$ cat src/rtl/or90_dac_if.sv
// Orchestra 90 DAC bus bundle: channel-write side in, density bits and status out.
interface or90_dac_if #(
    parameter int WIDTH = 8
);
    logic [WIDTH-1:0] data;
    logic [1:0]       wr;
    logic             dac_l;
    logic             dac_r;
    logic             pend;
    logic             ramping;

    modport master (
        output data, wr,
        input  dac_l, dac_r, pend, ramping
    );

    modport slave (
        input  data, wr,
        output dac_l, dac_r, pend, ramping
    );
endinterface

$ cat src/rtl/or90_dac.sv
// Two-channel first-order delta-sigma DAC with anti-pop soft start and
// frame-synchronised stereo updates for the Orchestra 90 emulation path.
module or90_dac #(
    parameter int WIDTH      = 8,
    parameter int RAMP_DIV   = 4,
    parameter int FRAME_BITS = 8
) (
    input  logic        e,
    input  logic        _reset,
    or90_dac_if.slave   bus
);
    localparam int DW = (RAMP_DIV > 1) ? $clog2(RAMP_DIV) : 1;
    localparam logic [DW-1:0]    DLAST = DW'(RAMP_DIV - 1);
    localparam logic [WIDTH-1:0] MID   = {1'b1, {(WIDTH-1){1'b0}}};

    typedef enum logic {RAMP = 1'b0, RUN = 1'b1} state_t;

    state_t                state_q;
    logic                  ramping_q;
    logic [WIDTH-1:0]      r_q;
    logic [DW-1:0]         d_q;
    logic [FRAME_BITS-1:0] fctr_q;
    logic                  load;
    logic                  div_wrap;
    logic [1:0]            pnd_v;
    logic [1:0]            dac_v;

    // Load edge: last clock of the frame, both channels swap staged->active together.
    assign load     = &fctr_q;
    assign div_wrap = (d_q == DLAST);

    // Free-running frame counter.
    always_ff @(posedge e or negedge _reset) begin
        if (!_reset) fctr_q <= '0;
        else         fctr_q <= fctr_q + 1'b1;
    end

    // Soft-start FSM: ramp level 0 -> midscale, then hold one extra divider period.
    always_ff @(posedge e or negedge _reset) begin
        if (!_reset) begin
            state_q   <= RAMP;
            ramping_q <= 1'b1;
            r_q       <= '0;
            d_q       <= '0;
        end else begin
            case (state_q)
                RAMP: begin
                    d_q <= div_wrap ? '0 : d_q + 1'b1;
                    if (div_wrap && (r_q < MID)) r_q <= r_q + 1'b1;
                    if (div_wrap && (r_q == MID)) begin
                        state_q   <= RUN;
                        ramping_q <= 1'b0;
                    end
                end
                default: begin
                    state_q   <= RUN;
                    ramping_q <= 1'b0;
                end
            endcase
        end
    end

    for (genvar ch = 0; ch < 2; ch++) begin : g_ch
        logic [WIDTH-1:0] stg_q, stg_d;
        logic [WIDTH-1:0] act_q, act_d;
        logic [WIDTH-1:0] acc_q;
        logic [WIDTH-1:0] lvl;
        logic [WIDTH:0]   sum;
        logic             pnd_q, pnd_d;
        logic             dac_q;

        // Staging/active/pending next state and the modulator sum.
        always_comb begin
            stg_d = bus.wr[ch] ? bus.data : stg_q;
            act_d = load ? stg_q : act_q;
            pnd_d = bus.wr[ch] | (pnd_q & ~load);
            lvl   = (state_q == RUN) ? act_q : r_q;
            sum   = {1'b0, acc_q} + {1'b0, lvl};
        end

        // Per-channel sample registers and first-order modulator.
        always_ff @(posedge e or negedge _reset) begin
            if (!_reset) begin
                stg_q <= MID;
                act_q <= MID;
                pnd_q <= 1'b0;
                acc_q <= '0;
                dac_q <= 1'b0;
            end else begin
                stg_q <= stg_d;
                act_q <= act_d;
                pnd_q <= pnd_d;
                acc_q <= sum[WIDTH-1:0];
                dac_q <= sum[WIDTH];
            end
        end

        assign pnd_v[ch] = pnd_q;
        assign dac_v[ch] = dac_q;
    end

    assign bus.dac_l   = dac_v[0];
    assign bus.dac_r   = dac_v[1];
    assign bus.pend    = |pnd_v;
    assign bus.ramping = ramping_q;
endmodule

$ cat src/flat_wrapper.sv
// flat-port wrapper written by rule: the top's interface ports become plain ports
module or90_dac_flat 
#(
    parameter int WIDTH      = 8,
    parameter int RAMP_DIV   = 4,
    parameter int FRAME_BITS = 8
)
  (e, _reset, bus_data, bus_wr, bus_dac_l, bus_dac_r, bus_pend, bus_ramping);
  or90_dac_if #(.WIDTH(WIDTH)) bus_i ();
  input  logic e;
  input  logic _reset;
  input wire logic [$bits(bus_i.data)-1:0] bus_data;
  input wire logic [$bits(bus_i.wr)-1:0] bus_wr;
  output wire logic [$bits(bus_i.dac_l)-1:0] bus_dac_l;
  output wire logic [$bits(bus_i.dac_r)-1:0] bus_dac_r;
  output wire logic [$bits(bus_i.pend)-1:0] bus_pend;
  output wire logic [$bits(bus_i.ramping)-1:0] bus_ramping;
  assign bus_i.data = bus_data;
  assign bus_i.wr = bus_wr;
  assign bus_dac_l = bus_i.dac_l;
  assign bus_dac_r = bus_i.dac_r;
  assign bus_pend = bus_i.pend;
  assign bus_ramping = bus_i.ramping;
  or90_dac #(.WIDTH(WIDTH), .RAMP_DIV(RAMP_DIV), .FRAME_BITS(FRAME_BITS)) u_core (.e(e), ._reset(_reset), .bus(bus_i));
endmodule
$ cat config.mk
export PLATFORM = asap7
export DESIGN_NAME = or90_dac_flat
export DESIGN_NICKNAME = d
export VERILOG_FILES = /design/src/rtl/or90_dac_if.sv /design/src/rtl/or90_dac.sv /design/src/flat_wrapper.sv
export SDC_FILE = /design/constraint.sdc
export NUM_CORES = 1
export LEC_CHECK = 0
export BUFFER_PORTS_ARGS = -buffer_cell BUFx2_ASAP7_75t_R
export CAP_MARGIN = 10
export CORE_ASPECT_RATIO = 0.9
export CORE_MARGIN = 1.5
export CORE_UTILIZATION = 62
export CORNER = TC
export DETAILED_ROUTE_END_ITERATION = 6
export PLACE_DENSITY = 0.94
export SYNTH_ARGS = -nofsm -noshare
export SYNTH_HDL_FRONTEND = slang
export SYNTH_SLANG_ARGS = --single-unit
$ cat constraint.sdc
# times in ps, capacitances in fF
create_clock -name e -period 420 [get_ports e]
set_input_delay 42 -clock e [delete_from_list [all_inputs] [get_ports e]]
set_output_delay 42 -clock e [all_outputs]
set_load 5 [all_outputs]
# [After elaboration in Yosys (flattened, before gate mapping)]
# Index checks and enable logic that the tools add are counted.
[word_totals] reg_bits=72 in_bits=12 out_inout_bits=4
[classes] addsub=5 order_cmp=1 eq_ne=2 muxes=7 bitwise=6 reduce_logical=6
[ops] cell="adder 8 x 8 -> 9 bit" count=2
[ops] cell="adder 8 x 1 -> 8 bit (second input constant)" count=2
[ops] cell="2-to-1 mux 8 bit" count=2
[ops] cell="== test 8 bit (second input constant)" count=1
[ops] cell="< comparator 8 bit (second input constant)" count=1
[ops] cell="AND reduction 8 bit" count=1
[ops] cell="2-to-1 mux 1 bit" count=4
[ops] cell="adder 2 x 1 -> 2 bit (second input constant)" count=1
[ops] cell="bitwise AND 1 bit" count=2
[ops] cell="== test 2 bit (second input constant)" count=1
[ops] cell="logical AND 1 bit" count=2
[ops] cell="2-to-1 mux 2 bit" count=1
[ops] cell="NOT 1 bit" count=2
[ops] cell="bitwise OR 1 bit" count=2
[ops] cell="AND reduction 2 bit" count=1
[ops] cell="nonzero test 2 bit" count=1
[ops] cell="OR reduction 2 bit" count=1

# [Depth between registers and ports, before layout]
# Gate-level depths: netlist (run 1).
[logic_depth] depth_word=4 ltp_mapped=9

# [Worst setup path after synthesis (run 1)]
# OpenSTA, ideal clock, no wires.
[synth_path] path_type="register to register" start="register u_core.state_q" end="register u_core.g_ch[1].acc_q[6]" arrival_time_ps=303.0 required_time_ps=401.2 setup_slack_ps=98.1 stages_incl_launch_ff=10 n_path_buf=1 path_cell_list="DFFASRHQNx1 > BUFx3 > AND2x2 > AO21x1 > FAx1 > INVx1 > MAJx2 > MAJx2 > OA21x2 > XNOR2x2"
[synth_via] elab_chain_cells=2
[synth_lines] item="start, declared" line="or90_dac.sv:18" rtl="state_t state_q;"
[synth_lines] item="start signal, assigned" line="or90_dac.sv:41" rtl="state_q <= RAMP;"
[synth_lines] item="start signal, assigned" line="or90_dac.sv:51" rtl="state_q <= RUN;"
[synth_lines] item="start signal, assigned" line="or90_dac.sv:56" rtl="state_q <= RUN;"
[synth_lines] item="2-to-1 mux 8 bit" line="or90_dac.sv:77" rtl="lvl = (state_q == RUN) ? act_q : r_q;"
[synth_lines] item="adder 8 x 8 -> 9 bit" line="or90_dac.sv:78" rtl="sum = {1'b0, acc_q} + {1'b0, lvl};"
[synth_lines] item="named net u_core.g_ch[1].sum[6]" line="or90_dac.sv:68" rtl="logic [WIDTH:0] sum;"
[synth_lines] item="end signal, assigned" line="or90_dac.sv:93" rtl="acc_q <= sum[WIDTH-1:0];"
[synth_lines] item="end, declared" line="or90_dac.sv:66" rtl="logic [WIDTH-1:0] acc_q;"
# The timed path passes the listed nets, and every way through them passes these cells.
# A chain may end at the register's enable or synchronous reset.

# [Worst setup path in the final report (run 1)]
[layout_path] start="register u_core.state_q" end="register u_core.r_q[6]"
[layout_via] elab_chain_cells=2
[layout_lines] item="NOT 1 bit (no line)"
[layout_lines] item="AND reduction 2 bit (no line)"
[layout_lines] item="end signal, assigned" line="or90_dac.sv:49" rtl="if (div_wrap && (r_q < MID)) r_q <= r_q + 1'b1;"
[layout_lines] item="end, declared" line="or90_dac.sv:20" rtl="logic [WIDTH-1:0] r_q;"
# Every way passes these cells.

==> insert_results.sql, run 1 <==
INSERT INTO impl_metrics (metric_group, metric, value, unit) VALUES
('layout', 'storage_cell_area', '27.3', 'sq um'),
('global_route', 'global_route_total_usage_across_every_layer', '0.0715', ''),
('routing', 'detail_route.wirelength', '831', 'microns'),
('layout', 'layout.nets', '434', ''),
('sta', 'final_worst_setup_slack', '58.9', 'ps'),
('layout', 'most-common-layout-cells', 'DFFASRHQNx1_ASAP7_75t_R (72), TIEHIx1_ASAP7_75t_R (72), BUFx2_ASAP7_75t_R (34), AO21x1_ASAP7_75t_R (33), AND2x2_ASAP7_75t_R (31)', ''),
('power_and_ir_drop', 'power.leakage', '0.0485', 'uW'),
('die', 'die_height', '11.9', 'microns'),
('die', 'floorplan.die_area', '153', 'sq um'),
('clock_tree', 'tritoncts_clock_tree', 'done', ''),
('clock_tree', 'cts_sinks', '72', ''),
('routing', 'highest_routed_metal_layer', 'M5', ''),
('placement', 'portBuffers', '15', ''),
('placement', 'place_ws', '65.8', 'ps'),
('routing', 'drt-pass1-iter-count', '4', ''),
('routing', 'vias_per_cell', '6.50', ''),
('power_and_ir_drop', 'pwr_per_cell_area', '4480', 'nW/um^2'),
('hold_path', 'hp-class', 'input pin to flip-flop', ''),
('logic_synthesis', 'ys.flop_type', 'DFFASRHQNx1_ASAP7_75t_R', ''),
('clock_tree', 'cts.root.buffer_cell', 'BUFx2_ASAP7_75t_R', ''),
('routing', 'drt.antenna.violating_nets', '0', ''),
('placement', 'post-dp-hpwl', '638', 'microns'),
('logic_synthesis', 'postSynthRegisterBits', '72', ''),
('flow_run', 'drv_cap', '0', ''),
('run_status', 'run_status', 'complete, no violations', ''),
('sta', 'finalCriticalPeriod', '361', 'ps'),
('sta', 'slew_headroom', '0.434', ''),
('setup_path', 'timing_worst_setup_path_type', 'flip-flop to flip-flop', ''),
('global_route', 'first_pass_grt_wire_length', '1.42', 'mm'),
('layout', 'layout.cell_area.non_filler', '61.8', 'sq um'),
('logic_synthesis', 'synth.yosys.seq_area_share', '0.503', ''),
('setup_path', 'arrival', '412', 'ps'),
('clock_tree', 'clk_transition_reported_paths', '39', 'ps'),
('die', 'fp-row-count', '32', ''),
('clock_tree', 'cts_post_setup_buffers_inserted', '0', ''),
('logic_synthesis', 'synth_cells', '320', ''),
('setup_path', 'worstPathRequired', '471', 'ps'),
('sta', 'slew_viol_final', '0', ''),
('clock_tree', 'clk_latency', '66', 'ps'),
('setup_path', 'start_kind', 'flip-flop', ''),
('global_route', 'grt_pass1_vias', '3071', ''),
('routing', 'wl_per_cell', '1.70', 'microns'),
('layout', 'area_growth_syn_to_layout', '14.0', '%'),
('sta', 'final-setup-viol-count', '0', ''),
('placement', 'place_area', '59.7', 'sq um'),
('die', 'start_util', '0.639', ''),
('logic_synthesis', 'avgSynthCellArea', '0.169', 'sq um'),
('routing', 'drt_drc_violations_left', '0', ''),
('power_and_ir_drop', 'ir_drop', '0.00170', 'V'),
('routing', 'detailroute.via_count', '3179', ''),
('routing', 'routed-wl-m3', '450', 'microns'),
('routing', 'dr_wl_m4', '82', 'microns'),
('layout', 'final.fill_count', '375', ''),
('die', 'ioPinCount', '16', ''),
('power_and_ir_drop', 'total_power', '277', 'uW'),
('sta', 'fmax', '2.77', 'GHz'),
('global_route', 'grt_remaining_overflow', '0', ''),
('logic_synthesis', 'synth.distinct_cells', '29', ''),
('sta', 'grt_setup_unrepaired', 'false', ''),
('clock_tree', 'cts-buffers-inserted', '9', ''),
('routing', 'm2_length', '289', 'microns'),
('layout', 'count_of_inserted_antenna_diode_cells', '0', ''),
('logic_synthesis', 'post_synthesis_instance_area', '54.2', 'sq um'),
('logic_synthesis', 'synthArstFlopShare', '1.00', ''),
('die', 'core-area', '84.9', 'sq um'),
('sta', 'finalHoldViolations', '0', ''),
('sta', 'final.setup_skew', '6.89', 'ps'),
('setup_path', 'cp_max_fanout', '11', ''),
('routing', 'dr.first_iter.drc_count', '78', ''),
('sta', 'worstMarginPinSlew', '181', 'ps'),
('layout', 'share_of_cells_above_drive_strength_1', '0.367', ''),
('logic_synthesis', 'synth-warning-count', '1', ''),
('global_route', 'grt_start_max_net_pins', '38', ''),
('sta', 'layout_worst_path_cycle_share', '0.860', ''),
('placement', 'place_congestion', '0.562', ''),
('clock_tree', 'h_tree_level_count', '3', ''),
('die', 'chipWidth', '12.9', 'microns'),
('layout', 'multi_input_combinational_cell_area', '25.3', 'sq um'),
('setup_path', 'timing.critical_path.to_type', 'flip-flop', ''),
('clock_tree', 'cts-root-to-sink-buffers', '2', ''),
('sta', 'finalSetupTns', '0', 'ps');
==> kinds of logic after synthesis <==
kind of cell | Yosys count | share of synthesized area
buffers and inverters | 26 | 0.0290
AO/OA/AOI/OAI | 76 | 0.160
flip-flops | 72 | 0.503
adder cells (fa/ha/maj) | 18 | 0.0462
XOR/XNOR | 38 | 0.112
other | 1 | 0.000806
AND/OR/NAND/NOR | 89 | 0.148
==> per-stage QoR <==
step,utilization,std cells,hold WS [ps]
3_3_place_gp,0.704,464,56.9
3_5_place_dp,0.704,464,57.5
2_1_floorplan,-,391,15.3
4_1_cts,0.728,489,4.87
6_report,0.728,489,6.12
5_1_grt,0.728,489,0.0365
==> critical path: stages, from the launching register on <==
cell                     delay [ps]
DFFASRHQNx1_ASAP7_75t_R          98
INVx2_ASAP7_75t_R                37
OR5x1_ASAP7_75t_R                64
OR3x1_ASAP7_75t_R                44
OR3x1_ASAP7_75t_R                39
OR2x2_ASAP7_75t_R                29
XOR2x2_ASAP7_75t_R               34
==> report_power, final <==
part | switching (uW) | internal (uW) | total [uW]
Clock | 76.7 | 40.6 | 117
Sequential | 4.16 | 136 | 140
Combinational | 13.4 | 6.47 | 19.9
Total | 94.3 | 183 | 277
==> layer usage <==
layer / vias up / global-route usage
M7: - / 0
M6: 0 / 0
M5: 0 / 0.0131
M4: 17 / 0.0238
M3: 208 / 0.157
M2: 1767 / 0.153
M1: 1187 / -
==> final timing paths <==
| path | start | slack (ps) | end | depth (start not counted) |
|---|---|---|---|---|
| setup reg to reg | u_core.state_q | 59 | u_core.r_q[6] | 6 |
| min in group asynchronous | _reset | 10 | u_core.g_ch[0].acc_q[5] | 2 |
| hold / removal | bus_data[5] | 6 | u_core.g_ch[0].stg_q[5] | 3 |
| hold reg to reg | u_core.g_ch[0].stg_q[4] | 53 | u_core.g_ch[0].act_q[4] | 1 |
| setup / recovery | u_core.state_q | 59 | u_core.r_q[6] | 6 |
| max in group asynchronous | _reset | 287 | u_core.g_ch[1].act_q[1] | 3 |
==> what timing repair did <==
item / in CTS / in global routing
hold buffers: 9 / 0
hold endpoints to repair: 17 / 0
resized for setup: 0 / 0
setup endpoints to repair: 0 / 0
==> Yosys cell counts, drive strengths merged (4+ instances only) <==
library cell | instances | area (sq um)
DFFASRHQN | 72 | 27.3
AO21 | 33 | 2.89
AND2 | 31 | 2.71
NOR2 | 22 | 1.92
XNOR2 | 20 | 3.21
XOR2 | 18 | 2.89
INV | 17 | 0.758
AOI21 | 16 | 1.87
MAJ | 16 | 2.10
NAND2 | 11 | 0.962
OA21 | 10 | 1.02
BUF | 9 | 0.816
OAI21 | 9 | 1.05
OR2 | 8 | 0.787
AO211 | 6 | 1.40
OR3 | 6 | 0.539
AND3 | 4 | 0.350
==> layout make-up <==
type,count,area share
Tap cell,64,0.0302
Inverter,17,0.0123
Clock buffer,11,0.0151
Sequential cell,72,0.442
Clock inverter,5,0.00778
Timing Repair Buffer,27,0.0325
Tie cell,72,0.0509
Multi-Input combinational cell,221,0.410
==> registers in the layout (all words and copies together) (netlist names) <==
| name | count |
|---|---|
| u_core.g_ch.acc_q | 16 |
| u_core.g_ch.act_q | 16 |
| u_core.g_ch.stg_q | 16 |
| u_core.fctr_q | 8 |
| u_core.r_q | 8 |
| u_core.d_q | 2 |
| u_core.g_ch.pnd_q | 2 |
| u_core.bus.dac_l | 1 |
| u_core.bus.dac_r | 1 |
| u_core.bus.ramping | 1 |
| u_core.state_q | 1 |
(Power assumes the default switching activity.)
==> run 2, diff against run 1 <==
CORE_ASPECT_RATIO = 1.1   (was 0.9)
CORE_UTILIZATION = 28   (was 62)
PLACE_DENSITY = 0.57   (was 0.94)
==> run 2 against run 1 <==
Compared with the run above:
- critical path depth unchanged
- clock skew down 2.8 ps
- sequential share of layout area down 0.95 points
- first-iteration DRC count up 62%
- clock-buffer cell count unchanged
- non-clock buffer count unchanged
- power up 4.1%
- clock power up 9%
- utilization down 39 points
- sequential power about the same
- die area up 88%
- design area up 2.2%
- largest cell class unchanged
- largest power group unchanged
==> insert_results.sql, run 2 (synthesis gave the netlist of run 1 again) <==
INSERT INTO impl_metrics (metric_group, metric, value, unit) VALUES
('power_and_ir_drop', 'total_power', '288', 'uW'),
('sta', 'fmax', '2.73', 'GHz'),
('die', 'fp-row-count', '53', ''),
('power_and_ir_drop', 'p_sw', '91.5', 'uW'),
('setup_path', 'cp_max_fanout', '15', ''),
('setup_path', 'critPathMaxStageDelay', '92', 'ps'),
('sta', 'final.setup_skew', '4.07', 'ps'),
('sta', 'slew_headroom', '0.382', ''),
('layout', 'final.fill_count', '856', ''),
('layout', 'area_growth_syn_to_layout', '16.5', '%'),
('clock_tree', 'cts-buffers-inserted', '9', ''),
('layout', 'most-common-layout-cells', 'DFFASRHQNx1_ASAP7_75t_R (72), TIEHIx1_ASAP7_75t_R (72), AO21x1_ASAP7_75t_R (33), AND2x2_ASAP7_75t_R (31), BUFx2_ASAP7_75t_R (24)', ''),
('sta', 'layout_worst_path_cycle_share', '0.871', ''),
('sta', 'worstMarginPinSlew', '198', 'ps'),
('global_route', 'grt_remaining_overflow', '0', ''),
('layout', 'layout.nets', '434', ''),
('clock_tree', 'tritoncts_clock_tree', 'done', ''),
('routing', 'detailroute.via_count', '3082', ''),
('flow_run', 'drv_cap', '0', ''),
('routing', 'dr_wl_m4', '43', 'microns'),
('run_status', 'run_status', 'complete, no violations', ''),
('clock_tree', 'cts_sinks', '72', ''),
('clock_tree', 'clk_transition_reported_paths', '23', 'ps'),
('placement', 'dp_cells', '507', ''),
('power_and_ir_drop', 'p_int', '197', 'uW'),
('setup_path', 'setup.reg_to_reg.worst_slack', '54', 'ps'),
('die', 'die_height', '17.6', 'microns'),
('placement', 'place_congestion', '0.524', ''),
('sta', 'finalCriticalPeriod', '366', 'ps'),
('layout', 'layout.cell_area.non_filler', '63.2', 'sq um'),
('routing', 'drt.antenna.violating_nets', '0', ''),
('routing', 'routed-wl-m3', '430', 'microns'),
('setup_path', 'critical_path.cell_chain', 'INVx2 -> OR5x1 -> OR3x1 -> OR3x1 -> OR2x2 -> XOR2x2', ''),
('setup_path', 'start_kind', 'flip-flop', ''),
('power_and_ir_drop', 'switching_share', '0.317', ''),
('setup_path', 'worstReg2RegStart', 'u_core.state_q', ''),
('layout', 'top_regs', 'u_core.g_ch.acc_q x16, u_core.g_ch.act_q x16, u_core.g_ch.stg_q x16', ''),
('power_and_ir_drop', 'power.leakage', '0.0487', 'uW'),
('routing', 'detail_route.wirelength', '868', 'microns'),
('clock_tree', 'cts_post_setup_buffers_inserted', '0', ''),
('layout', 'count_of_inserted_antenna_diode_cells', '0', ''),
('setup_path', 'cp.buffers_inverters', '1', ''),
('setup_path', 'cp_max_stage_cell', 'DFFASRHQNx1_ASAP7_75t_R', ''),
('setup_path', 'timing_worst_setup_path_type', 'flip-flop to flip-flop', ''),
('global_route', 'global_route_total_usage_across_every_layer', '0.0392', ''),
('clock_tree', 'cts-root-to-sink-buffers', '2', ''),
('die', 'start_util', '0.286', ''),
('clock_tree', 'h_tree_level_count', '3', ''),
('hold_path', 'hp-class', 'input pin to async pin', ''),
('routing', 'wl_per_cell', '1.64', 'microns'),
('global_route', 'grt_start_max_net_pins', '41', ''),
('sta', 'grt_setup_unrepaired', 'false', ''),
('sta', 'slew_viol_final', '0', ''),
('placement', 'portBuffers', '15', ''),
('layout', 'share_of_cells_above_drive_strength_1', '0.366', ''),
('setup_path', 'timing.critical_path.to_type', 'flip-flop', ''),
('die', 'ioPinCount', '16', ''),
('power_and_ir_drop', 'ir_drop', '0.00121', 'V'),
('setup_path', 'reg2regPathDepth', '6', ''),
('die', 'floorplan.die_area', '286', 'sq um'),
('setup_path', 'critical_path.reg2reg.endpoint', 'u_core.r_q[6]', ''),
('power_and_ir_drop', 'power.share.clock', '0.444', ''),
('routing', 'dr.first_iter.drc_count', '126', ''),
('sta', 'finalHoldWorstSlack', '5.10', 'ps'),
('layout', 'finish.cell_count_without_fillers', '530', ''),
('sta', 'final-setup-viol-count', '0', ''),
('clock_tree', 'cts_repair_resize_count', '0', ''),
('sta', 'finalHoldViolations', '0', ''),
('setup_path', 'worst_path_dominant_cell_family', 'simple AND/OR/NAND/NOR gates', ''),
('sta', 'finalSetupTns', '0', 'ps'),
('routing', 'vias_per_cell', '5.82', ''),
('power_and_ir_drop', 'pwr_per_cell_area', '4560', 'nW/um^2'),
('die', 'chipWidth', '16.3', 'microns'),
('setup_path', 'worstPathRequired', '466', 'ps'),
('clock_tree', 'cts.root.buffer_cell', 'BUFx4_ASAP7_75t_R', ''),
('global_route', 'grt_pass1_vias', '2962', ''),
('power_and_ir_drop', 'combinationalPowerShare', '0.069', ''),
('setup_path', 'critical_path.most_common_cell', 'OR3x1_ASAP7_75t_R', ''),
('routing', 'm2_length', '376', 'microns'),
('clock_tree', 'clk_latency', '63', 'ps'),
('routing', 'drt_drc_violations_left', '0', ''),
('placement', 'place_area', '61.1', 'sq um'),
('routing', 'drt-pass1-iter-count', '3', ''),
('setup_path', 'arrival', '411', 'ps'),
('global_route', 'first_pass_grt_wire_length', '1.45', 'mm'),
('placement', 'post-dp-hpwl', '658', 'microns'),
('die', 'core-area', '189', 'sq um'),
('power_and_ir_drop', 'power.share.sequential', '0.487', '');
[run 2: changes by cell type in the layout (fill, tap and decap cells not counted), sizes merged]
| cell | delta |
|---|---|
| INV | -1 |
[run 2: worst register-to-register path, stage delays in order, from the launching register on]
cell	delay (ps)
DFFASRHQNx1_ASAP7_75t_R	92
INVx2_ASAP7_75t_R	45
OR5x1_ASAP7_75t_R	65
OR3x1_ASAP7_75t_R	44
OR3x1_ASAP7_75t_R	39
OR2x2_ASAP7_75t_R	29
XOR2x2_ASAP7_75t_R	34
[run 2: power by group through the flow]
stage	logic (uW)	registers, uW	clock network (uW)
final	20.0	140	128
after global routing	21.6	141	137
after CTS	20.0	140	130
after detailed placement	18.7	144	0
after global placement	18.5	144	0
after floorplan	12.1	144	0
[run 2: worst max path at each step]
stage,endpoint,from,cells past startpoint,slack (ps)
final,u_core.r_q[6],u_core.state_q,6,54
after global routing,u_core.r_q[6],u_core.state_q,6,44
after CTS,u_core.r_q[6],u_core.state_q,6,54
after detailed placement,u_core.r_q[6],u_core.state_q,6,59
after global placement,u_core.r_q[6],u_core.state_q,6,63
after floorplan,u_core.g_ch[1].acc_q[6],u_core.state_q,9,98
[run 2: routing by layer]
| metal | vias to the layer above | global-route usage | share of wire |
|---|---|---|---|
| M7 | - | 0 | 0 |
| M6 | 0 | 0 | 0 |
| M5 | 0 | 0.0141 | 0.020 |
| M4 | 15 | 0.0111 | 0.050 |
| M3 | 91 | 0.0777 | 0.50 |
| M2 | 1790 | 0.0881 | 0.43 |
| M1 | 1186 | - | - |
[run 2: final cells by class]
| class | instances | area, sq um | area share |
|---|---|---|---|
| clock buffers | 11 | 1.17 | 0.0185 |
| clock inverters | 4 | 0.365 | 0.00577 |
| inverters | 17 | 0.758 | 0.0120 |
| multi-input cells | 221 | 25.3 | 0.401 |
| flip-flops and latches | 72 | 27.3 | 0.432 |
| well taps | 106 | 3.09 | 0.0489 |
| tie cells | 72 | 3.15 | 0.0499 |
| repair buffers | 27 | 2.03 | 0.0321 |
[run 2: what timing repair did]
action,in CTS,in global routing
endpoints found under the setup margin,0,0
hold buffers,8,0
endpoints found under the hold margin,16,0
[run 2: metrics by stage]
step	worst slack, ps	utilization
finish	54.2	0.334
global route	44.0	0.334
CTS	54.1	0.334
detailed placement	58.7	0.323
global placement	63.0	0.323
floorplan	98.1	-
==> run 3, diff against run 2 <==
CORE_ASPECT_RATIO = not set   (was 1.1)
RECOVER_POWER = 50   (was not set)
TNS_END_PERCENT = 30   (was not set)
==> run 3 against run 2 <==
Compared with the run above:
- hold slack improved by 0.80 ps
- critical path depth unchanged
- power decreased by 2.4%
- register-to-register slack improved by 6 ps
- design area decreased by 0.44%
- clock power decreased by 5%
- setup slack improved by 6.1 ps
- sequential share of layout area increased by 0.19 points
==> insert_results.sql, run 3 (synthesis gave the netlist of run 1 again) <==
INSERT INTO impl_metrics (metric_group, metric, value, unit) VALUES
('die', 'die_height', '16.9', 'microns'),
('die', 'ioPinCount', '16', ''),
('placement', 'place_congestion', '0.516', ''),
('setup_path', 'timing.critical_path.to_type', 'flip-flop', ''),
('global_route', 'grt_remaining_overflow', '0', ''),
('global_route', 'first_pass_grt_wire_length', '1.42', 'mm'),
('sta', 'slew_viol_final', '0', ''),
('layout', 'layout.core_utilization', '0.329', ''),
('clock_tree', 'cts-root-to-sink-buffers', '2', ''),
('sta', 'finalSetupTns', '0', 'ps'),
('clock_tree', 'h_tree_level_count', '3', ''),
('layout', 'layout.nets', '434', ''),
('layout', 'count_of_inserted_antenna_diode_cells', '0', ''),
('sta', 'grt_setup_unrepaired', 'false', ''),
('placement', 'post-dp-hpwl', '631', 'microns'),
('die', 'floorplan.die_area', '286', 'sq um'),
('clock_tree', 'cts_post_setup_buffers_inserted', '0', ''),
('sta', 'worstMarginPinSlew', '208', 'ps'),
('setup_path', 'start_kind', 'flip-flop', ''),
('power_and_ir_drop', 'ir_drop', '0.00126', 'V'),
('sta', 'layout_worst_path_cycle_share', '0.856', ''),
('power_and_ir_drop', 'power.share.clock', '0.431', ''),
('routing', 'drt.antenna.violating_nets', '0', ''),
('global_route', 'grt_pass1_vias', '2761', ''),
('clock_tree', 'cts.root.buffer_cell', 'BUFx4_ASAP7_75t_R', ''),
('routing', 'detailroute.via_count', '3072', ''),
('routing', 'wl_per_cell', '1.64', 'microns'),
('routing', 'drt-pass1-iter-count', '6', ''),
('clock_tree', 'clk_transition_reported_paths', '23', 'ps'),
('power_and_ir_drop', 'p_int', '195', 'uW'),
('clock_tree', 'postCtsHoldBufs', '9', ''),
('clock_tree', 'tritoncts_clock_tree', 'done', ''),
('power_and_ir_drop', 'power.share.sequential', '0.499', ''),
('die', 'chipWidth', '16.9', 'microns'),
('power_and_ir_drop', 'power.leakage', '0.0485', 'uW'),
('die', 'start_util', '0.284', ''),
('power_and_ir_drop', 'p_sw', '86.6', 'uW'),
('sta', 'slew_headroom', '0.349', ''),
('flow_run', 'drv_cap', '0', ''),
('clock_tree', 'cts_repair_resize_count', '0', ''),
('clock_tree', 'cts_sinks', '72', ''),
('layout', 'final.fill_count', '864', ''),
('run_status', 'run_status', 'complete, no violations', ''),
('hold_path', 'hp-class', 'input pin to async pin', ''),
('sta', 'finalCriticalPeriod', '360', 'ps'),
('clock_tree', 'clk_latency', '64', 'ps'),
('routing', 'detail_route.wirelength', '859', 'microns'),
('layout', 'share_of_cells_above_drive_strength_1', '0.364', ''),
('sta', 'finalHoldViolations', '0', ''),
('power_and_ir_drop', 'combinationalPowerShare', '0.070', ''),
('setup_path', 'worstPathRequired', '466', 'ps'),
('routing', 'dr.first_iter.drc_count', '103', ''),
('global_route', 'grt_start_max_net_pins', '48', ''),
('setup_path', 'cp_max_fanout', '11', ''),
('setup_path', 'timing_worst_setup_path_type', 'flip-flop to flip-flop', ''),
('routing', 'drt_drc_violations_left', '0', ''),
('placement', 'portBuffers', '15', ''),
('global_route', 'global_route_total_usage_across_every_layer', '0.0387', ''),
('sta', 'final-setup-viol-count', '0', ''),
('die', 'fp-row-count', '51', ''),
('power_and_ir_drop', 'pwr_per_cell_area', '4470', 'nW/um^2'),
('layout', 'area_growth_syn_to_layout', '16.0', '%'),
('power_and_ir_drop', 'switching_share', '0.308', ''),
('routing', 'vias_per_cell', '5.85', ''),
('clock_tree', 'cts-buffers-inserted', '9', ''),
('setup_path', 'arrival', '405', 'ps'),
('layout', 'most-common-layout-cells', 'DFFASRHQNx1_ASAP7_75t_R (72), TIEHIx1_ASAP7_75t_R (72), AO21x1_ASAP7_75t_R (33), AND2x2_ASAP7_75t_R (31), BUFx2_ASAP7_75t_R (26)', ''),
('die', 'core-area', '191', 'sq um'),
('sta', 'final.setup_skew', '4.08', 'ps'),
('layout', 'top_regs', 'u_core.g_ch.acc_q x16, u_core.g_ch.act_q x16, u_core.g_ch.stg_q x16', ''),
('sta', 'fmax', '2.78', 'GHz');
run 3: cell types whose count changed in the layout (fill, tap and decap cells not counted):
cell               before  now
INVx5_ASAP7_75t_R       2    0
BUFx3_ASAP7_75t_R       4    2
INVx3_ASAP7_75t_R       1    2
BUFx2_ASAP7_75t_R      24   26
run 3: metal layers:
layer,GRT usage,wire length [microns],vias to the layer above
M5,0.0133,19,0
M2,0.0921,372,1768
M4,0.0142,50,15
M6,0,0,0
M7,0,0,-
M1,-,-,1185
M3,0.0707,417,104
run 3: final cells by class:
cell class	instances	area, sq um	area share
inverters	17	0.758	0.0121
well taps	102	2.97	0.0473
clock buffers	11	1.17	0.0185
repair buffers	27	2.00	0.0318
clock inverters	3	0.233	0.00371
flip-flops and latches	72	27.3	0.434
multi-input cells	221	25.3	0.403
tie cells	72	3.15	0.0501
run 3: stage by stage:
stage	hold WS, ps	worst slack (ps)	instance area, sq um	std cells	total power (uW)
4_1_cts	6.40	60.8	62.9	525	285
2_1_floorplan	15.3	98.1	57.3	391	156
3_5_place_dp	57.7	65.3	60.9	502	163
3_3_place_gp	56.3	70.7	60.9	502	163
5_1_grt	3.97	51.9	62.9	525	294
6_report	5.90	60.3	62.9	525	281
run 3: final timing paths:
check	start	to	slack, ps	cells past startpoint
setup reg to reg	u_core.state_q	u_core.r_q[6]	60	6
hold reg to reg	u_core.g_ch[0].stg_q[2]	u_core.g_ch[0].act_q[2]	57	1
hold / removal	_reset	u_core.fctr_q[4]	6	2
max in group asynchronous	_reset	u_core.g_ch[1].acc_q[7]	261	3
setup / recovery	u_core.state_q	u_core.r_q[6]	60	6
min in group e	bus_data[7]	u_core.g_ch[1].stg_q[7]	14	3
run 3: power groups by stage:
stage,combinational (uW),sequential (uW),clock (uW)
6_report,19.7,140,121
5_1_grt,21.3,141,132
4_1_cts,19.8,140,125
3_5_place_dp,18.4,144,0
3_3_place_gp,18.3,144,0
2_1_floorplan,12.1,144,0
run 3: critical path, cell delays in order (launching register included):
cell	delay [ps]
DFFASRHQNx1_ASAP7_75t_R	93
INVx2_ASAP7_75t_R	38
OR5x1_ASAP7_75t_R	63
OR3x1_ASAP7_75t_R	44
OR3x1_ASAP7_75t_R	40
OR2x2_ASAP7_75t_R	30
XOR2x2_ASAP7_75t_R	34
